**src/rtl/decoder_pkg.sv**
```systemverilog
// -----------------------------------------------------------------------------
// decoder_pkg
// Shared definitions for the registered 3-to-8 one-hot decoder.
//   DEC_IN_W      : index width (3)
//   DEC_OUT_W     : number of one-hot lines (8)
//   dec_onehot_t  : one-hot vector type
//   dec_onehot()  : next-state one-hot value for a given enable and index
// -----------------------------------------------------------------------------
package decoder_pkg;

  localparam int DEC_IN_W  = 3;
  localparam int DEC_OUT_W = 1 << DEC_IN_W;

  typedef logic [DEC_OUT_W-1:0] dec_onehot_t;

  // Each bit is set only when the enable and the index compare are both true.
  // An X/Z on either input makes the compare unknown, so the branch is not
  // taken and the bit keeps its zero default instead of turning X.
  function automatic dec_onehot_t dec_onehot(input logic en,
                                             input logic [DEC_IN_W-1:0] idx);
    dec_onehot_t v;
    v = '0;
    for (int k = 0; k < DEC_OUT_W; k++) begin
      if (en && (idx == DEC_IN_W'(k))) v[k] = 1'b1;
    end
    return v;
  endfunction

endpackage

```
**src/rtl/decoder_core.sv**
```systemverilog
// -----------------------------------------------------------------------------
// decoder_core
// Purely combinational binary-to-one-hot decode with enable.
//   en      in   1        : decode enable; all-zero result when low
//   in      in   IN_W     : binary index
//   onehot  out  2**IN_W  : one-hot result (bit k set when in == k and en)
// -----------------------------------------------------------------------------
module decoder_core
  import decoder_pkg::*;
#(
  parameter int IN_W = DEC_IN_W
) (
  input  logic                 en,
  input  logic [IN_W-1:0]      in,
  output logic [(2**IN_W)-1:0] onehot
);

  generate
    if (IN_W == DEC_IN_W) begin : g_pkg
      assign onehot = dec_onehot(en, in);
    end else begin : g_generic
      always_comb begin
        // NOTE: default every bit first so no path leaves onehot unassigned
        // (which would infer a latch).
        onehot = '0;
        for (int k = 0; k < 2**IN_W; k++) begin
          if (en && (in == IN_W'(k))) onehot[k] = 1'b1;
        end
      end
    end
  endgenerate

endmodule

```
**src/rtl/decoder_3to8.sv**
```systemverilog
// -----------------------------------------------------------------------------
// decoder_3to8
// Registered binary-to-one-hot decoder with enable. One cycle of latency,
// no combinational path from inputs to outputs.
//   clk    in   1      : clock, rising edge
//   rst_n  in   1      : asynchronous active-low reset
//   en     in   1      : decode enable
//   in     in   IN_W   : binary index
//   out    out  OUT_W  : registered one-hot result
//   hit    out  1      : registered flag, high when any out bit is high
//   out_n  out  OUT_W  : registered active-low copy of out
//                        (only when DECODER_ACTIVE_LOW_EN is defined)
// Build option: DECODER_ACTIVE_LOW_EN adds out_n and its register.
// -----------------------------------------------------------------------------
module decoder_3to8
  import decoder_pkg::*;
#(
  parameter  int IN_W  = DEC_IN_W,
  localparam int OUT_W = 2**IN_W
) (
  input  logic             clk,
  input  logic             rst_n,
  input  logic             en,
  input  logic [IN_W-1:0]  in,
  output logic [OUT_W-1:0] out,
  output logic             hit
`ifdef DECODER_ACTIVE_LOW_EN
  ,
  output logic [OUT_W-1:0] out_n
`endif
);

  logic [OUT_W-1:0] onehot;

  decoder_core #(
    .IN_W (IN_W)
  ) u_core (
    .en     (en),
    .in     (in),
    .onehot (onehot)
  );

  // hit is derived from the decoded value rather than from en directly so an
  // unknown en cannot leak X into the flag; for known inputs the two agree.
  logic hit_d;
  assign hit_d = |onehot;

  // NOTE: sequential state uses non-blocking assignments so every register
  // samples the pre-edge values of its inputs.
  always_ff @(posedge clk or negedge rst_n) begin
    if (!rst_n) begin
      out <= '0;
      hit <= 1'b0;
    end else begin
      out <= onehot;
      hit <= hit_d;
    end
  end

`ifdef DECODER_ACTIVE_LOW_EN
  // Kept as its own register (not an inverter after out) so out_n is a clean
  // flop output with the same timing as out.
  always_ff @(posedge clk or negedge rst_n) begin
    if (!rst_n) begin
      out_n <= '1;
    end else begin
      out_n <= ~onehot;
    end
  end
`endif

endmodule

```
**config.mk**
```make
export PLATFORM = ihp-sg13g2
export DESIGN_NAME = decoder_3to8
export DESIGN_NICKNAME = d
export VERILOG_FILES = /design/src/rtl/decoder_pkg.sv /design/src/rtl/decoder_core.sv /design/src/rtl/decoder_3to8.sv
export SDC_FILE = /design/constraint.sdc
export NUM_CORES = 1
export LEC_CHECK = 0
export BUFFER_PORTS_ARGS = -buffer_cell sg13g2_buf_2
export CAP_MARGIN = 10
export CORE_AREA = 22 22 85 88
export CTS_CLUSTER_SIZE = 6
export DETAILED_ROUTE_END_ITERATION = 8
export DIE_AREA = 0 0 107 110
export HOLD_SLACK_MARGIN = 0.06
export PLACE_DENSITY = 0.3
export SLEW_MARGIN = 20
export SYNTH_ARGS = -nofsm -noshare
export SYNTH_HDL_FRONTEND = slang
export SYNTH_SLANG_ARGS = --single-unit
```
**constraint.sdc**
```tcl
create_clock -name clk -period 0.8 [get_ports clk]
set_clock_uncertainty 0.15 [all_clocks]
set_input_delay 0.16 -clock clk [delete_from_list [all_inputs] [get_ports clk]]
set_output_delay 0.16 -clock clk [all_outputs]
set_load 0.05 [all_outputs]
```
==> impl_results.md, run 1 <==
* Status: finished with violations
* Violated checks: negative hold slack
* Setup WS pre-CTS at 0.07967 ns
* Worst stage delay on the critical path at 0.20 ns
* CTS Root Cell: buf_2
* Metal2 GRT Util at 4.371%
* Synth area leader: dfrbpq_1
* Post-layout util at a little over a fifth
* Slew headroom at 95.47%
* Static Leakage at 204.2 nW
* Post-route DRC violation count at 0
* Post-CTS Setup Inserts at 0
* Largest net degree at the start of global routing at 9
* Multi-input logic area at about 120 um2
* DIE WIDTH at between 100 and 150 um
* CP startpoint kind: flop
* Full die area at 11,770 um2
* Synth Net Count at 28
* Sequential share of power at 71.0%
* DR vias/cell at just under 5
* Fraction of layout cells with a size suffix above 1 at 50.00%
* Initial core utilization at 13.88%
* Crit path DAT at 0.45 ns
* Hold_ws at -0.04083 ns
* Critical Path RT at 0.49 ns
* Tot Pwr at slightly below 900 uW
* Core footprint at about 4000 um2
* Dpl cell area at approximately 700 um2
* Drt total wl at 1143 um
* Cts hold-fix bufs at 1
* Synth top area cells: dfrbpq_1 (79%), nor2_1 (7.8%), nand2b_1 (3.2%), nor3_2 (2.9%), nand2b_2 (2.6%)
* Num CTS Buffers at 3
* First-pass GRT wire length at roughly 1700 um
* Design Area, Final at 876.4 um2
* Post-Syn Instances at 22
* Nets at 49
* Seq/Total Area, Yosys at 78.64%
* RSZ-0062 raised after global routing: false
* I/O pin cnt at 15
* Detail Placement HPWL at 966.2 um
* FP Rows at 17
* H-tree levels at 1
* Setup ws final at 0.03601 ns
* Well Taps at 0
* Synth Register Bits at 9
* # setup viols final at 0
* Fin. Hold Viols at 2
* Max-cap violations at 0
* Worst ir drop on vdd at roughly 1.4 mV
* PwrDens at 1000 nW/um2
* Diodes inserted at 0
* Min Tclk post-route at 0.7640 ns
* Hold depth at 1
* Critical path depth at 1
* Critical path's top delay family: flip-flops
* Setup CP Type: reg2out
* Sw power at 140.3 uW
* Reg area at 440.9 um2
* Worst Tran Pin Value at around 0.11 ns
* Clock power frac at 19.6%
* Synth top area share at 78.64%
* Crit share post-route at 95.50%
* Critical Path Sink Type: output port
* Setup_tns at 0 ns
* Via count at between 200 and 250
* Final ANT Viol Nets at 0
* Placer Congestion at between 0.4 and 0.5
* Critical path, cell by cell: buf_8
* Cell-internal power at 735.8 uW
* Worst path slowest cell: dfrbpq_1
* Slew Limit Fails at 0
* F_max at 1309 MHz
* WHS Endpoint: hit
* GR Overflow Total at 0
* Clk slew on worst S/H paths at 0.05 ns
* Crit Path Max Fanout at 1
* Comb power frac at 9.4%
* DIE HEIGHT at about 110 um
* Grt Metal4 use at 0%
* Initial antenna violation count at 0
* Vias in the first global route at 241
* Sink Count at 9
* Worst Hold Launch: en
* GR Layer Usage Metal3 at 2.325%
* Syn. warnings at 1
* Average wire per standard cell at about 27 um
* Synth-to-layout area growth at 56.31%
* Most used routing layer: Metal2
* Switching part of the total at between 10% and 20%
* Max-fanout violation count at 0
* Max Buffers Root-to-Sink at 2
* Post-Syn Area at between 500 and 600 um2
* Pre-Repair DR Iteration Count at 2
* Port bufs at 14
* Worst hold path class: in2reg
* CTS tree: done
* Initial DRC Count at 13
* Synthesized area per cell at 25.48 um2
* Unique cell type count in the Yosys netlist at 8
* Number of buffers and inverters on the critical path at 1
* All-layer global routing usage at 1.617%
* Fill cells at roughly 290
-- cell usage in the layout (no fill, tap or decap) --
master and n:
nor3_2 1, inv_1 1, dlygate4sd3_1 1, nand2b_1 2
nand2b_2 1, buf_2 9, nor3_1 1, buf_8 9
nand2_1 1, nor2_1 6, nand2_2 1, dfrbpq_1 9
-- cells in the mapped netlist (all sizes together) --
cell and n:
dfrbpq 9, nor2 6, nand2b 3, nand2 2, nor3 2
-- state kept, by name (all words and copies together) (netlist names) --
name  cells
out       8
hit       1
-- per-stage QoR --
step           hold slack (ns)  cells
2_1_floorplan          0.04223     22
3_3_place_gp            0.1244     37
3_5_place_dp            0.1247     37
4_1_cts               -0.04744     42
5_1_grt               -0.05793     42
6_report              -0.04083     42
-- worst max-delay path by stage --
stage	start	end	slack, ns
6_report	out[7]	out[7]	0.04
5_1_grt	out[7]	out[7]	0.002
3_5_place_dp	in[2]	out[0]	0.08
3_3_place_gp	in[2]	out[0]	0.09
2_1_floorplan	in[2]	out[0]	0.20
4_1_cts	out[1]	out[1]	0.0005
-- metal layers --
metal / wire (um) / up-vias
Metal1: - / 116
Metal2: 665 / 87
Metal4: 0 / 0
Metal3: 477 / 0
Metal5: 0 / -
-- logic make-up (layout without fill, tap and decap cells) --
group | after synthesis | in the layout | share of synthesized area [%]
and+or+nand+nor | 13 | 13 | 21.36
DFF | 9 | 9 | 78.64
buffers and inverters | 0 | 20 | 0
-- power groups by stage --
| stage | registers (mW) | clock network, mW | logic, mW |
|---|---|---|---|
| 2_1_floorplan | 0.650 | 0 | 0.0109 |
| 3_3_place_gp | 0.629 | 0 | 0.0642 |
| 3_5_place_dp | 0.629 | 0 | 0.0644 |
| 4_1_cts | 0.620 | 0.178 | 0.0695 |
| 5_1_grt | 0.621 | 0.197 | 0.0879 |
| 6_report | 0.622 | 0.172 | 0.0821 |
-- area by class of cell --
cell class | instances | area share, %
flip-flops and latches | 9 | 50.31
repair buffers | 16 | 32.30
multi-input cells | 13 | 13.66
clock buffers | 3 | 3.106
clock inverters | 1 | 0.6211
-- timing repair --
action / 4_1_cts / 5_1_grt
gates cloned: 0 / 0
setup endpoints to repair: 4 / 9
gates resized for setup: 4 / 14
hold endpoints to repair: 10 / 9
pin swaps: 0 / 0
Power figures use the tool's default switching activity.
==> run 2, diff against run 1 <==
Settings changed: BUFFER_PORTS_ARGS -buffer_cell sg13g2_buf_2 to -buffer_cell sg13g2_buf_4.
==> run 2 against run 1 <==
  * Highest routed layer unchanged
  * Sequential share of layout area shrank 0.31 points
  * Critical endpoint unchanged
  * Sequential cell count is the same
  * Non-clock buffer count is the same
  * Global-route usage shrank 0.072 points
  * Final area grew 0.62%
  * Worst hold slack lost 0.011 ns
  * Final cell count is the same
  * First-iteration DRC count grew 23%
  * The flow still finishes with violations (negative hold slack)
  * Via count shrank 3.0%
  * Routed wire length shrank 0.26%
  * Critical path type unchanged
  * Clock-buffer cell count is the same
==> impl_results.md, run 2 (synthesis results as in run 1) <==
* Drt total wl at 1140 um (was 1143 um)
* Max-fanout violation count at 0 (unchanged)
* Crit Path Max Fanout at 1 (unchanged)
* Nets at 49 (unchanged)
* Slew headroom at 96.87% (was 95.47%)
* All-layer global routing usage at 1.546% (was 1.617%)
* Fraction of layout cells with a size suffix above 1 at 50.00% (unchanged)
* Diodes inserted at 0 (unchanged)
* Initial core utilization at 13.88% (unchanged)
* Average wire per standard cell at 27.14 um (was 27.21 um)
* Critical path, cell by cell: buf_4 (was buf_8)
* Worst hold path class: in2reg (unchanged)
* Worst Tran Pin Value at 0.07843 ns (was 0.1135 ns)
* Crit path DAT at 0.46 ns (was 0.45 ns)
* Synth-to-layout area growth at 57.28% (was 56.31%)
* Fin cells at 42 (unchanged)
* Core footprint at 4041 um2 (unchanged)
* Sink Count at 9 (unchanged)
* Dpl cell area at 778.4 um2 (was 696.7 um2)
* Min Tclk post-route at 0.7704 ns (was 0.7640 ns)
* GR Overflow Total at 0 (unchanged)
* Initial antenna violation count at 0 (unchanged)
* Violated checks: negative hold slack (unchanged)
* Max-cap violations at 0 (unchanged)
* DIE WIDTH at 107 um (unchanged)
* Final ANT Viol Nets at 0 (unchanged)
* Worst path slowest cell: dfrbpq_1 (unchanged)
* Slew Limit Fails at 0 (unchanged)
* Design Area, Final at 881.8 um2 (was 876.4 um2)
* Largest registers: out: 8 flops, hit: 1 flops (unchanged)
* Placer Congestion at 0.4760 (was 0.4758)
* Metal2 Wirelength at 666 um (was 665 um)
* I/O pin cnt at 15 (unchanged)
* Fin. Hold Viols at 3 (was 2)
* RSZ-0062 raised after global routing: false (unchanged)
* DR top layer: Metal3 (unchanged)
* Port bufs at 14 (unchanged)
* CTS tree: done (unchanged)
* Register with the most flip-flops: out (unchanged)
* # setup viols final at 0 (unchanged)
* Status: finished with violations (unchanged)
* Largest net degree at the start of global routing at 9 (unchanged)
* Well Taps at 0 (unchanged)
* Cts hold-fix bufs at 1 (unchanged)
* PwrDens at 994.9 nW/um2 (was 1000 nW/um2)
* First-pass GRT wire length at 1648 um (was 1735 um)
* Full die area at 11,770 um2 (unchanged)
* F_max at 1298 MHz (was 1309 MHz)
* DR WL Metal4 at 0 um (unchanged)
* Post-route DRC violation count at 0 (unchanged)
* Most frequent cells in the layout: dfrbpq_1 (9), buf_4 (9), nor2_1 (6), buf_8 (6), buf_2 (3) (was buf_2 (9), dfrbpq_1 (9), buf_8 (9))
* Detail Placement HPWL at 939.9 um (was 966.2 um)
* CP startpoint kind: flop (unchanged)
* Metal3 Routed Length at 474 um (was 477 um)
* DIE HEIGHT at 110 um (unchanged)
* Number of buffers and inverters on the critical path at 1 (unchanged)
* Setup CP Type: reg2out (unchanged)
* Initial DRC Count at 16 (was 13)
* H-tree levels at 1 (unchanged)
* Worst ir drop on vdd at 0.8415 mV (was 1.354 mV)
* Max Buffers Root-to-Sink at 2 (unchanged)
* Largest register FFs at 8 (unchanged)
* Placed Cells at 37 (unchanged)
* Pre-Repair DR Iteration Count at 4 (was 2)
* Vias in the first global route at 242 (was 241)
* Via count at 197 (was 203)
* Static Leakage at 202.4 nW (was 204.2 nW)
* Clk slew on worst S/H paths at 0.05 ns (about the same)
* Critical Path RT at 0.49 ns (about the same)
* DR vias/cell at 4.690 (was 4.833)
* Num CTS Buffers at 3 (unchanged)
* Critical Path Sink Type: output port (unchanged)
* Hold_ws at -0.05178 ns (was -0.04083 ns)
* Worst stage delay on the critical path at 0.18 ns (was 0.20 ns)
* Setup_tns at 0 ns (unchanged)
* Critical path's top delay family: flip-flops (unchanged)
* CTS Root Cell: buf_2 (unchanged)
* Crit share post-route at 96.29% (was 95.50%)
* FP Rows at 17 (unchanged)
* Tot Pwr at 877.3 uW (was 876.4 uW)
run 2: cell count changes in the layout (fill, tap and decap cells not counted):
| cell | previous run | this run |
|---|---|---|
| buf_4 | 0 | 9 |
| buf_8 | 9 | 6 |
| buf_2 | 9 | 3 |
run 2: layout make-up:
type	instances	area [um2]
fillers	294	3159
repair buffers	16	288.5
flip-flops and latches	9	440.9
clock inverters	1	5.443
clock buffers	3	27.22
multi-input cells	13	119.8
run 2: per-stage QoR:
step / util, % / setup WS (ns)
floorplan: - / 0.1993
global placement: 19.26 / 0.09141
detailed placement: 19.26 / 0.08507
CTS: 20.48 / 0.01175
global route: 21.82 / 0.002378
finish: 21.82 / 0.02964
run 2: path summary, 6_finish.rpt:
path	to	cells after the start	slack (ns)	startpoint
setup / recovery	out[7]	1	0.03	out[7]
hold / removal	hit	1	-0.05	en
max in group asynchronous	hit	2	0.09	rst_n
min in group asynchronous	out[7]	2	0.15	rst_n
run 2: repair_timing:
item / 4_1_cts / 5_1_grt
gates resized for setup: 0 / 6
endpoints found under the hold margin: 10 / 9
setup buffers: 0 / 0
endpoints found under the setup margin: 0 / 6
run 2: layer usage:
layer,vias up,GRT usage (%)
Metal5,-,0
Metal4,0,0
Metal3,0,2.357
Metal2,80,4.003
Metal1,117,-
run 2: report_power, final:
part	total [mW]	switching, mW	internal (mW)
Combinational	0.0840	0.0425	0.0414
Sequential	0.622	0.00347	0.618
Clock	0.172	0.0935	0.0781
Total	0.877	0.139	0.738
